File: src/rtl/uart_rx.sv
// UART receiver: 2-flop synchroniser, start/data/even-parity/stop deserialiser, and packing of
// NUM_WORDS good words into one W_OUT-bit beat announced by a single-cycle m_valid pulse.
module uart_rx #(
  parameter int CLOCKS_PER_PULSE = 16,
  parameter int BITS_PER_WORD    = 8,
  parameter int W_OUT            = 16
) (
  input  logic             clk,
  input  logic             rstn,
  input  logic             rx,
  output logic             m_valid,
  output logic [W_OUT-1:0] m_data,
  output logic [2:0]       dbg_state
);
  // Stream out: m_valid is a one-cycle strobe with m_data stable in that cycle; no ready exists,
  // so the consumer must accept every beat the cycle it is strobed.
  localparam int NUM_WORDS = W_OUT / BITS_PER_WORD;
  localparam int CW = (CLOCKS_PER_PULSE > 1) ? $clog2(CLOCKS_PER_PULSE) : 1;
  localparam int IW = (BITS_PER_WORD > 1) ? $clog2(BITS_PER_WORD) : 1;
  localparam int WW = (NUM_WORDS > 1) ? $clog2(NUM_WORDS) : 1;
  localparam logic [CW-1:0] HALF      = CW'(CLOCKS_PER_PULSE / 2 - 1);
  localparam logic [CW-1:0] FULL      = CW'(CLOCKS_PER_PULSE - 1);
  localparam logic [IW-1:0] LAST_BIT  = IW'(BITS_PER_WORD - 1);
  localparam logic [WW-1:0] LAST_WORD = WW'(NUM_WORDS - 1);

  typedef enum logic [2:0] {
    IDLE   = 3'd0,
    START  = 3'd1,
    DATA   = 3'd2,
    PARITY = 3'd3,
    STOP   = 3'd4
  } state_t;

  state_t                   state_q, state_d;
  logic                     rx_meta_q, rx_meta_d;
  logic                     rx_sync_q, rx_sync_d;
  logic [CW-1:0]            cnt_q, cnt_d;
  logic [IW-1:0]            bit_q, bit_d;
  logic [BITS_PER_WORD-1:0] data_q, data_d;
  logic                     par_ok_q, par_ok_d;
  logic [WW-1:0]            word_q, word_d;
  logic [W_OUT-1:0]         pack_q, pack_d;
  logic                     m_valid_q, m_valid_d;
  logic [W_OUT-1:0]         m_data_q, m_data_d;

  always_comb begin
    state_d   = state_q;
    rx_meta_d = rx;
    rx_sync_d = rx_meta_q;
    cnt_d     = cnt_q;
    bit_d     = bit_q;
    data_d    = data_q;
    par_ok_d  = par_ok_q;
    word_d    = word_q;
    pack_d    = pack_q;
    m_valid_d = 1'b0;
    m_data_d  = m_data_q;
    case (state_q)
      IDLE: begin
        if (!rx_sync_q) begin
          cnt_d   = HALF;
          state_d = START;
        end
      end
      START: begin
        if (cnt_q != '0) cnt_d = cnt_q - CW'(1);
        else if (rx_sync_q) state_d = IDLE;  // line back high mid start bit: a glitch
        else begin
          cnt_d   = FULL;
          bit_d   = '0;
          state_d = DATA;
        end
      end
      DATA: begin
        if (cnt_q != '0) cnt_d = cnt_q - CW'(1);
        else begin
          data_d[bit_q] = rx_sync_q;
          cnt_d         = FULL;
          if (bit_q == LAST_BIT) state_d = PARITY;
          else bit_d = bit_q + IW'(1);
        end
      end
      PARITY: begin
        if (cnt_q != '0) cnt_d = cnt_q - CW'(1);
        else begin
          par_ok_d = (rx_sync_q == ^data_q);
          cnt_d    = FULL;
          state_d  = STOP;
        end
      end
      STOP: begin
        if (cnt_q != '0) cnt_d = cnt_q - CW'(1);
        else begin
          // Leaving at mid stop bit lets the next start edge be seen in its second half.
          state_d = IDLE;
          if (par_ok_q && rx_sync_q) begin
            pack_d[int'(word_q)*BITS_PER_WORD +: BITS_PER_WORD] = data_q;
            if (word_q == LAST_WORD) begin
              m_data_d  = pack_d;
              m_valid_d = 1'b1;
              word_d    = '0;
            end else begin
              word_d = word_q + WW'(1);
            end
          end else begin
            word_d = '0;
          end
        end
      end
      default: state_d = IDLE;
    endcase
  end

  always_ff @(posedge clk or posedge rstn) begin
    if (rstn) begin
      state_q   <= IDLE;
      rx_meta_q <= 1'b1;
      rx_sync_q <= 1'b1;
      cnt_q     <= '0;
      bit_q     <= '0;
      data_q    <= '0;
      par_ok_q  <= 1'b0;
      word_q    <= '0;
      pack_q    <= '0;
      m_valid_q <= 1'b0;
      m_data_q  <= '0;
    end else begin
      state_q   <= state_d;
      rx_meta_q <= rx_meta_d;
      rx_sync_q <= rx_sync_d;
      cnt_q     <= cnt_d;
      bit_q     <= bit_d;
      data_q    <= data_d;
      par_ok_q  <= par_ok_d;
      word_q    <= word_d;
      pack_q    <= pack_d;
      m_valid_q <= m_valid_d;
      m_data_q  <= m_data_d;
    end
  end

  assign m_valid   = m_valid_q;
  assign m_data    = m_data_q;
  assign dbg_state = state_q;
endmodule

File: config.mk
export PLATFORM = ihp-sg13g2
export DESIGN_NAME = uart_rx
export DESIGN_NICKNAME = d
export VERILOG_FILES = /design/src/rtl/uart_rx.sv
export SDC_FILE = /design/constraint.sdc
export NUM_CORES = 1
export LEC_CHECK = 0
export ABC_AREA = 1
export BUFFER_PORTS_ARGS = -buffer_cell sg13g2_buf_2
export CORE_MARGIN = 24
export CORE_UTILIZATION = 51
export CTS_CLUSTER_DIAMETER = 100
export DETAILED_ROUTE_END_ITERATION = 8
export GPL_TIMING_DRIVEN = 0
export PLACE_DENSITY = 0.74
export SKIP_LAST_GASP = 1
export SLEW_MARGIN = 20
export SYNTH_ARGS = -nofsm -noshare
export SYNTH_HDL_FRONTEND = slang
export SYNTH_SLANG_ARGS = --single-unit
File: constraint.sdc
create_clock -name clk -period 1.15 [get_ports clk]
set_input_delay 0.0575 -clock clk [delete_from_list [all_inputs] [get_ports clk]]
set_output_delay 0.0575 -clock clk [all_outputs]
set_load 0.02 [all_outputs]
==> impl_metrics.toml, run 1 <==
[setup_path]
cp_slowest_cell = "dfrbpq_2"
arrival_ns = 1.25
rr_endpoint = "m_data[2]"
critPathLaunchType = "flip-flop"
crit_fanout = 8
path_cells = "nor3_2 -> nand2_2 -> nor2_2 -> nand4_1 -> buf_4 -> nor2_2 -> buf_8 -> buf_16 -> nand2_2 -> nand2_1"
reg2reg_depth = 10
cpPeakStageDelay_ns = 0.19
cp.required_ns = 1.27
rr_startpoint = "cnt_q[1]"
path_class = "flip-flop to flip-flop"
critical_path.endpoint_type = "flip-flop"
reg2reg_slack_ns = 0.02

[floorplan]
chipWidth_um = 137
die_h_um = 137
row_count = 23
initial_utilization = 0.526
n_tap_cell = 0
fp.coreArea_um2 = 7760
die-area_um2 = 18900
io_pins = 23

[logic_synthesis]
synth_seq_area_share = 0.564
synth-xor-area-share = 0.0285
synth_nets = 272
synth_area_leaders = "dfrbpq_1 56%, nand2_1 17%, o21ai_1 8.2%, inv_1 4.3%, nand3_1 2.2%"
synth_comb_area_leader = "simple AND/OR/NAND/NOR gates"
synth-compound-area-share = 0.104
syn-mean-instance-area_um2 = 15.2
synthMuxAreaShare = 0
synth_area_um2 = 4080
synth_top_area_share = 0.564
post-synth-top-area-cell = "dfrbpq_1"
ys_top_cells_by_count = "93 x nand2_1, 47 x dfrbpq_1, 37 x o21ai_1"
ys_warn_count = 1
syn-instance-count = 269
yosysMostFrequentCell = "nand2_1"
ys_seq_elements = 47
yosys.area_share.simple = 0.245
ys_dominant_reg_cell = "dfrbpq_1"
ys_types = 23

[cells_and_area]
area_delta_synth_final_pct = 17.9
n_antenna_cell = 0
final_core_util = 0.620
postLayoutCellArea_um2 = 4810
drive_gt1_frac = 0.220
fillers = 406
final_net_count = 331

[timing]
slew_viol_final = 0
hold_violations = 0
rsz0062_at_grt = "true"
finClkSkew_ns = 0.00428
fanout_violations = 0
max_slew_margin = 0.899
period_minus_slack_ns = 1.13
fin_crit_sh = 0.982
setup_tns_ns = 0
setup_slack_ns = 0.0212
max_freq_mhz = 886
finalSetupViolations = 0
worstMarginPinSlew_ns = 0.252

[detailed_routing]
vias = 1925
post_drt_wl_per_cell_um = 21.4
ant_nets = 0
drtPass1Iterations = 4
drc_errors = 0
wl_mm = 6.99
initialDrtViolationCount = 141
vias_per_cell = 5.89

[global_route]
antenna_found_initial = 0
overflow = 0
grt_pass1_vias = 1862
grt_pass1_wl_mm = 11.1
gr-usage-all-layers = 0.0513
grt_max_degree = 9

[clock_tree]
cts_buffers = 9
cts.sinks = 47
root_buffer = "buf_4"
cts_tree = "done"
clk_latency_ns = 0.23
cts.htree.levels = 3
clk_pin_slew_ns = 0.05
max-clock-path-buffers = 2

[placement]
place_area_um2 = 4390
dpl.hpwl_mm = 5.08
portBuffers = 22
post-place-ws_ns = -0.390
gp_congestion = 0.492

[power_and_ir_drop]
p_comb_frac = 0.206
power_frac_clock = 0.153
p_int_uw = 3130
p_total_uw = 4130
leakage_uw = 0.209
ir_worst_vdd_mv = 10.9
p_sw_uw = 1000
seq_power_share = 0.641
p_sw_frac = 0.243
power_density_nw_per_um2 = 859

[worst_hold_path]
worstHoldPathType = "input pin to async pin"

[job]
maxCapViolations = 0

[outcome]
status = "complete, no violations"
-- layer usage --
layer	wire length (µm)	vias to the layer above	global-route usage
Metal1	-	1012	-
Metal2	3740	887	0.133
Metal3	3130	26	0.0789
Metal4	113	0	0
Metal5	0	-	0
-- worst max-delay path, delay by kind of cell, from the launching register on --
kind	cells	cell delay (ns)
simple gates	7	0.53
buf+inv	3	0.28
flops	1	0.19
-- worst max-delay path by stage --
| stage | cells past startpoint | endpoint | startpoint | slack (ns) |
|---|---|---|---|---|
| floorplan | 8 | m_data[5] | cnt_q[0] | 0.02 |
| global placement | 2 | m_data[14] | rstn | -0.27 |
| detailed placement | 9 | m_data[2] | cnt_q[0] | -0.39 |
| CTS | 10 | pack_q[1] | cnt_q[2] | 0.003 |
| global route | 10 | m_data[2] | cnt_q[1] | -0.06 |
| finish | 10 | m_data[2] | cnt_q[1] | 0.02 |
-- repair_timing --
item                                   4_1_cts  5_1_grt
pin swaps                                    4       12
setup buffers                                6        7
cloned                                       0        0
hold buffers                                 1        0
setup endpoints to repair                   30       40
endpoints found under the hold margin        1        0
resized for setup                           14       24
-- area by class of cell --
class                   instances  area (µm²)  area share
multi-input cells             182        1600       0.332
inverters                      33         189      0.0392
repair buffers                 49         484       0.101
clock buffers                   9         131      0.0272
clock inverters                 1        5.44     0.00113
flip-flops and latches         47        2310       0.480
plain buffers                   6        92.5      0.0192
-- placed cells by master (no fill, tap or decap), drive strengths merged, types with 2 or more instances in the layout --
master | synthesis | final
dfrbpq | 47 | 47
nand3 | 10 | 10
nor2 | 12 | 12
xor2 | 2 | 2
o21ai | 37 | 37
nand4 | 2 | 2
nor3 | 4 | 4
nand2 | 96 | 96
xnor2 | 6 | 6
buf | 7 | 63
inv | 33 | 34
a21oi | 7 | 7
-- sequential cells by signal (all words and copies together) (netlist names) --
| signal | flops |
|---|---|
| word_q | 1 |
| m_data | 16 |
| par_ok_q | 1 |
| rx_meta_q | 1 |
| dbg_state | 3 |
| pack_q | 8 |
| data_q | 8 |
| bit_q | 3 |
| cnt_q | 4 |
| rx_sync_q | 1 |
| m_valid | 1 |
-- per-stage QoR --
stage | cells | hold slack [ns]
final | 327 | 0.178
after global routing | 327 | 0.184
after CTS | 321 | 0.173
after detailed placement | 304 | 0.171
after global placement | 291 | 0.167
after floorplan | 269 | 0.108
-- cells by family after synthesis --
family | count (synthesis)
AND/OR/NAND/NOR | 128
flip-flops | 47
AO/OA/AOI/OAI | 46
buffers and inverters | 40
XOR/XNOR | 8
-- power by group through the flow --
stage          logic [µW]  registers, µW  clock network, µW
6_report              850           2650                634
5_1_grt               961           2660                706
4_1_cts               775           2630                653
3_5_place_dp          736           2660                  0
3_3_place_gp          709           2650                  0
2_1_floorplan         539           2650                  0
Note: power is estimated with default switching activity, not from simulation.
==> inputs of run 2 (changes only) <==
--- a/config.mk
+++ b/config.mk
@@ -8,11 +8,11 @@
 export ABC_AREA = 1
 export BUFFER_PORTS_ARGS = -buffer_cell sg13g2_buf_2
 export CORE_MARGIN = 24
-export CORE_UTILIZATION = 51
+export CORE_UTILIZATION = 57
 export CTS_CLUSTER_DIAMETER = 100
 export DETAILED_ROUTE_END_ITERATION = 8
 export GPL_TIMING_DRIVEN = 0
-export PLACE_DENSITY = 0.74
+export PLACE_DENSITY = 0.79
 export SKIP_LAST_GASP = 1
 export SLEW_MARGIN = 20
 export SYNTH_ARGS = -nofsm -noshare
==> constraint.sdc (replaced) <==
create_clock -name clk -period 1.1 [get_ports clk]
set_input_delay 0.055 -clock clk [delete_from_list [all_inputs] [get_ports clk]]
set_output_delay 0.055 -clock clk [all_outputs]
set_load 0.02 [all_outputs]
==> run 2 against run 1 <==
Effect of this change: the run now ends with setup timing unresolved; fmax down 1.1%; clock skew rose by 0.0051 ns; worst hold slack improved by 0.024 ns; clock-buffer cell count grew 6; die area shrank 6.9%; sequential power up 4%; worst setup slack got worse by 0.062 ns; wire length down 2.5%; power up 6.9%; non-clock buffer count is 1 higher; critical path type unchanged; largest cell class unchanged.
==> impl_metrics.toml, run 2 (synthesis gave the netlist of run 1 again) <==
[detailed_routing]
vias_per_cell = 5.59
wl_mm = 6.81
drc_errors = 0
drtPass1Iterations = 4
post_drt_wl_per_cell_um = 20.4
ant_nets = 0
wl_metal3_mm = 2.98
initialDrtViolationCount = 86
wl_metal2_mm = 3.69
dr_wl_metal4_um = 129
vias = 1868

[clock_tree]
max-clock-path-buffers = 2
clk_latency_ns = 0.23
cts_buffers = 9
root_buffer = "buf_4"
clk_pin_slew_ns = 0.05
cts_tree = "done"
cts.sinks = 47
cts.htree.levels = 3

[setup_path]
path_class = "flip-flop to flip-flop"
rr_startpoint = "cnt_q[0]"
cp.required_ns = 1.21
reg2reg_slack_ns = -0.04
crit_fanout = 7
reg2reg_depth = 9
critical_path.endpoint_type = "flip-flop"
critPathLaunchType = "flip-flop"
arrival_ns = 1.25
rr_endpoint = "m_data[15]"

[global_route]
grt_pass1_wl_mm = 11.1
gr-usage-all-layers = 0.0553
antenna_found_initial = 0
grt_max_degree = 9
grt_pass1_vias = 1874
overflow = 0

[timing]
max_slew_margin = 0.905
fin_crit_sh = 1.04
period_minus_slack_ns = 1.14
finClkSkew_ns = 0.00938
finalSetupViolations = 18
holdWs_ns = 0.202
rsz0062_at_grt = "true"
slew_viol_final = 0
fanout_violations = 0
max_freq_mhz = 876
worstMarginPinSlew_ns = 0.239
hold_violations = 0
setup_slack_ns = -0.0412

[floorplan]
chipWidth_um = 133
die_h_um = 133
io_pins = 23
fp.coreArea_um2 = 6710
initial_utilization = 0.608
row_count = 21
n_tap_cell = 0
die-area_um2 = 17600

[worst_hold_path]
hp-start = "rx_meta_q"
holdPathEnd = "rx_sync_q"
hold_depth = 0
worstHoldPathType = "flip-flop to flip-flop"

[cells_and_area]
drive_gt1_frac = 0.240
n_antenna_cell = 0
area_delta_synth_final_pct = 20.0
final_net_count = 332
fillers = 301
layout_commonest_cell = "nand2_1"
postLayoutCellArea_um2 = 4900
final_cell_mix = "77 x nand2_1, 43 x dfrbpq_1, 37 x o21ai_1"
layoutNonFillerInstCount = 334
largest_reg_flops = 16

[outcome]
status = "finished, violations left"
violations = "setup timing"

[power_and_ir_drop]
leakage_uw = 0.143
power_density_nw_per_um2 = 902
ir_worst_vdd_mv = 7.51
p_total_uw = 4420

[placement]
dp_cells = 304
place_area_um2 = 4390
post-place-ws_ns = -0.426
gp_congestion = 0.484
portBuffers = 22
dpl.hpwl_mm = 4.94

[job]
maxCapViolations = 0
-- run 2: cell count changes in the layout (fill, tap and decap cells not counted) --
cell / change
nor4_2: +1
buf_1: +8
nor2_2: -1
buf_4: -1
nor3_1: -2
inv_1: -2
nor3_2: +2
inv_2: +2
nor2_1: +1
nand2_1: -5
nor4_1: -1
nand2_2: +5
-- run 2: where the power goes --
| part | internal, µW | total [µW] | switching (µW) |
|---|---|---|---|
| Clock | 365 | 744 | 379 |
| Combinational | 332 | 909 | 577 |
| Sequential | 2630 | 2760 | 138 |
| Total | 3320 | 4420 | 1090 |
-- run 2: repair_timing --
| action | 4_1_cts | 5_1_grt |
|---|---|---|
| setup buffers | 7 | 7 |
| endpoints found under the hold margin | 1 | 0 |
| setup endpoints to repair | 33 | 41 |
| resized for setup | 28 | 17 |
| hold buffers | 1 | 0 |
| pin swaps | 12 | 7 |
-- run 2: worst max-delay path, stage by stage, from the launching register on --
cell	delay (ns)
dfrbpq_2	0.20
nor3_2	0.12
nand2_2	0.09
nor2_2	0.06
nand4_1	0.10
buf_4	0.11
nor2_2	0.09
buf_2	0.13
nand2_1	0.07
nand2_1	0.04
-- run 2: routing by layer --
metal,global-route usage,up-vias,part of all wire
Metal2,0.142,813,0.54
Metal4,0,2,0.019
Metal1,-,1018,-
Metal3,0.0854,35,0.44
Metal5,0,-,0.00044
-- run 2: area by class of cell --
type,instances,area [µm²],share of cell area
repair buffers,50,486,0.0993
flip-flops and latches,47,2310,0.472
multi-input cells,182,1640,0.335
plain buffers,6,90.7,0.0185
inverters,33,192,0.0393
clock inverters,1,5.44,0.00111
clock buffers,15,174,0.0356
-- run 2: worst max-delay path by stage --
stage | start | end | slack (ns)
5_1_grt | cnt_q[0] | m_data[15] | -0.15
3_5_place_dp | cnt_q[2] | m_data[4] | -0.43
6_report | cnt_q[0] | m_data[15] | -0.04
2_1_floorplan | cnt_q[2] | m_data[5] | -0.03
4_1_cts | cnt_q[1] | m_data[4] | -0.03
3_3_place_gp | rstn | cnt_q[1] | -0.32
-- run 2: stage by stage --
step                setup TNS [ns]  utilization
floorplan                   -0.245            -
global placement            -19.19        0.641
detailed placement           -7.30        0.655
CTS                        -0.0895        0.713
global route                 -3.58        0.730
finish                      -0.470        0.730
==> inputs of run 3 (changes only) <==
--- a/config.mk
+++ b/config.mk
@@ -5,14 +5,13 @@
 export SDC_FILE = /design/constraint.sdc
 export NUM_CORES = 1
 export LEC_CHECK = 0
-export ABC_AREA = 1
 export BUFFER_PORTS_ARGS = -buffer_cell sg13g2_buf_2
 export CORE_MARGIN = 24
-export CORE_UTILIZATION = 57
+export CORE_UTILIZATION = 56
 export CTS_CLUSTER_DIAMETER = 100
 export DETAILED_ROUTE_END_ITERATION = 8
 export GPL_TIMING_DRIVEN = 0
-export PLACE_DENSITY = 0.79
+export PLACE_DENSITY = 0.78
 export SKIP_LAST_GASP = 1
 export SLEW_MARGIN = 20
 export SYNTH_ARGS = -nofsm -noshare
==> run 3 against run 2 <==
Effect of this change: final cell count shrank 26%; clock-buffer cell count is the same; sequential power shrank 5%; worst hold slack lost 0.030 ns; via count shrank 16%; register-to-register slack lost 0.05 ns; sequential cell count is the same; non-clock buffer count grew 12; the run still ends with setup timing unresolved; highest routed layer is now Metal4; clock power grew 0.7%.
==> impl_metrics.toml, run 3 <==
[clock_tree]
cts_tree = "done"
clk_pin_slew_ns = 0.05
cts_buffers = 9
cts.htree.levels = 3
clk_latency_ns = 0.23
root_buffer = "buf_4"
max-clock-path-buffers = 2
cts.sinks = 47

[setup_path]
cp_slowest_cell = "dfrbpq_2"
rr_endpoint = "pack_q[6]"
crit_family = "simple AND/OR/NAND/NOR gates"
path_class = "flip-flop to flip-flop"
reg2reg_depth = 6
critical_path.endpoint_type = "flip-flop"
path_cells = "nor4_2 -> nand3_1 -> nor3_2 -> nor2b_2 -> buf_8 -> mux2_1"
crit_fanout = 8
cp.required_ns = 1.21
rr_startpoint = "cnt_q[3]"
path_buf_inv = 1
arrival_ns = 1.31
reg2reg_slack_ns = -0.09
critPathLaunchType = "flip-flop"
cp.depth = 6
cpPeakStageDelay_ns = 0.20

[job]
maxCapViolations = 0

[logic_synthesis]
synth_area_um2 = 3790
yosysMostFrequentCell = "dfrbpq_1"
synth_nets = 172
synth_seq_area_share = 0.607
ys_seq_elements = 47
ys_top_cells_by_count = "47 x dfrbpq_1, 33 x mux2_1, 10 x inv_1"
ys_types = 26
synth_area_leaders = "dfrbpq_1 61%, mux2_1 16%, xnor2_1 3.1%, nand3_1 2.2%, nor2_1 1.7%"
ys_dominant_reg_cell = "dfrbpq_1"
syn-mean-instance-area_um2 = 22.4
post-synth-top-area-cell = "dfrbpq_1"
synth_top_area_share = 0.607
ys_warn_count = 1
syn-instance-count = 169

[detailed_routing]
drc_errors = 0
wl_metal3_mm = 2.62
vias_per_cell = 6.35
wl_mm = 7.04
drtPass1Iterations = 4
ant_nets = 0
vias = 1568
initialDrtViolationCount = 146
post_drt_wl_per_cell_um = 28.5
wl_metal2_mm = 3.95
dr_wl_metal4_um = 466

[global_route]
overflow = 0
grt_pass1_wl_mm = 10.2
antenna_found_initial = 0
grt_pass1_vias = 1500
gr-usage-all-layers = 0.0535
grt_max_degree = 9

[outcome]
violations = "setup timing"
status = "finished, violations left"

[cells_and_area]
drive_gt1_frac = 0.283
n_antenna_cell = 0
final_net_count = 245
largest_reg_flops = 16
final_cell_mix = "41 x dfrbpq_1, 36 x buf_1, 33 x mux2_1"
layout_commonest_cell = "dfrbpq_1"
area_delta_synth_final_pct = 22.8
postLayoutCellArea_um2 = 4650

[timing]
fin_crit_sh = 1.09
max_slew_margin = 0.901
max_freq_mhz = 837
setup_slack_ns = -0.0943
slew_viol_final = 0
period_minus_slack_ns = 1.19
fanout_violations = 0
hold_violations = 0
worstMarginPinSlew_ns = 0.247
finalSetupViolations = 38
finClkSkew_ns = 0.0111
holdWs_ns = 0.171
rsz0062_at_grt = "true"

[placement]
portBuffers = 22
dpl.hpwl_mm = 4.67
place_area_um2 = 4140
gp_congestion = 0.494

[floorplan]
io_pins = 23
n_tap_cell = 0
row_count = 21
fp.coreArea_um2 = 6520
die-area_um2 = 17000
chipWidth_um = 130
die_h_um = 130
initial_utilization = 0.582

[power_and_ir_drop]
power_density_nw_per_um2 = 869
leakage_uw = 0.152
ir_worst_vdd_mv = 4.32

[worst_hold_path]
worstHoldPathType = "input pin to async pin"
[run 3: cell count changes after synthesis, moves of 3 or more]
cell	change
nand2_1	-88
mux2_1	+33
o21ai_1	-33
inv_1	-22
nand2b_1	+4
nor2b_1	+4
a21o_1	+3
buf_2	-3
[run 3: report_power, final]
group          total, µW  internal, µW  switching [µW]
clock network        749           365             384
registers           2620          2510             110
logic                670           287             383
[run 3: metrics by stage]
stage | utilization | instances | power [µW] | TNS [ns] | setup slack (ns)
5_1_grt | 0.714 | 247 | 4180 | -4.83 | -0.169
3_5_place_dp | 0.636 | 204 | 3090 | -11.50 | -0.551
3_3_place_gp | 0.621 | 191 | 3040 | -18.65 | -0.277
2_1_floorplan | - | 169 | 2950 | -1.64 | -0.126
4_1_cts | 0.697 | 237 | 3870 | -1.39 | -0.0777
6_report | 0.714 | 247 | 4040 | -2.15 | -0.0943
[run 3: kinds of logic after synthesis]
group	share of synthesized area
buf+inv	0.0349
compound gates	0.0455
mux	0.163
simple gates	0.118
xor+xnor	0.0306
flops	0.607
[run 3: repair_timing]
action	in CTS	in global routing
pin swaps	8	11
setup buffers	21	14
endpoints found under the hold margin	1	0
resized for setup	21	12
hold buffers	1	0
setup endpoints to repair	40	42
[run 3: cell type report]
type                       instances  area (µm²)
clock buffer                      15         174
clock inverter                     1        5.44
buffer                             4        54.4
timing repair buffer              64         621
fill                             264        1860
sequential                        47        2310
inverter                          10        56.2
multi-input combinational        106        1430
[run 3: how the worst max path moves through the flow]
| stage | start | endpoint |
|---|---|---|
| floorplan | cnt_q[3] | pack_q[2] |
| global placement | rstn | m_data[9] |
| detailed placement | cnt_q[2] | pack_q[7] |
| CTS | cnt_q[2] | pack_q[6] |
| global route | cnt_q[3] | pack_q[3] |
| finish | cnt_q[3] | pack_q[6] |
[run 3: worst min-delay path, delay by kind of cell]
family / cells / cell delay (ns)
buffers and inverters: 3 / 0.23
[run 3: per-layer routing]
layer,track usage,part of all wire,vias to the layer above
Metal1,-,-,783
Metal2,0.151,0.56,717
Metal3,0.0727,0.37,68
Metal4,0,0.066,0
Metal5,0,0,-
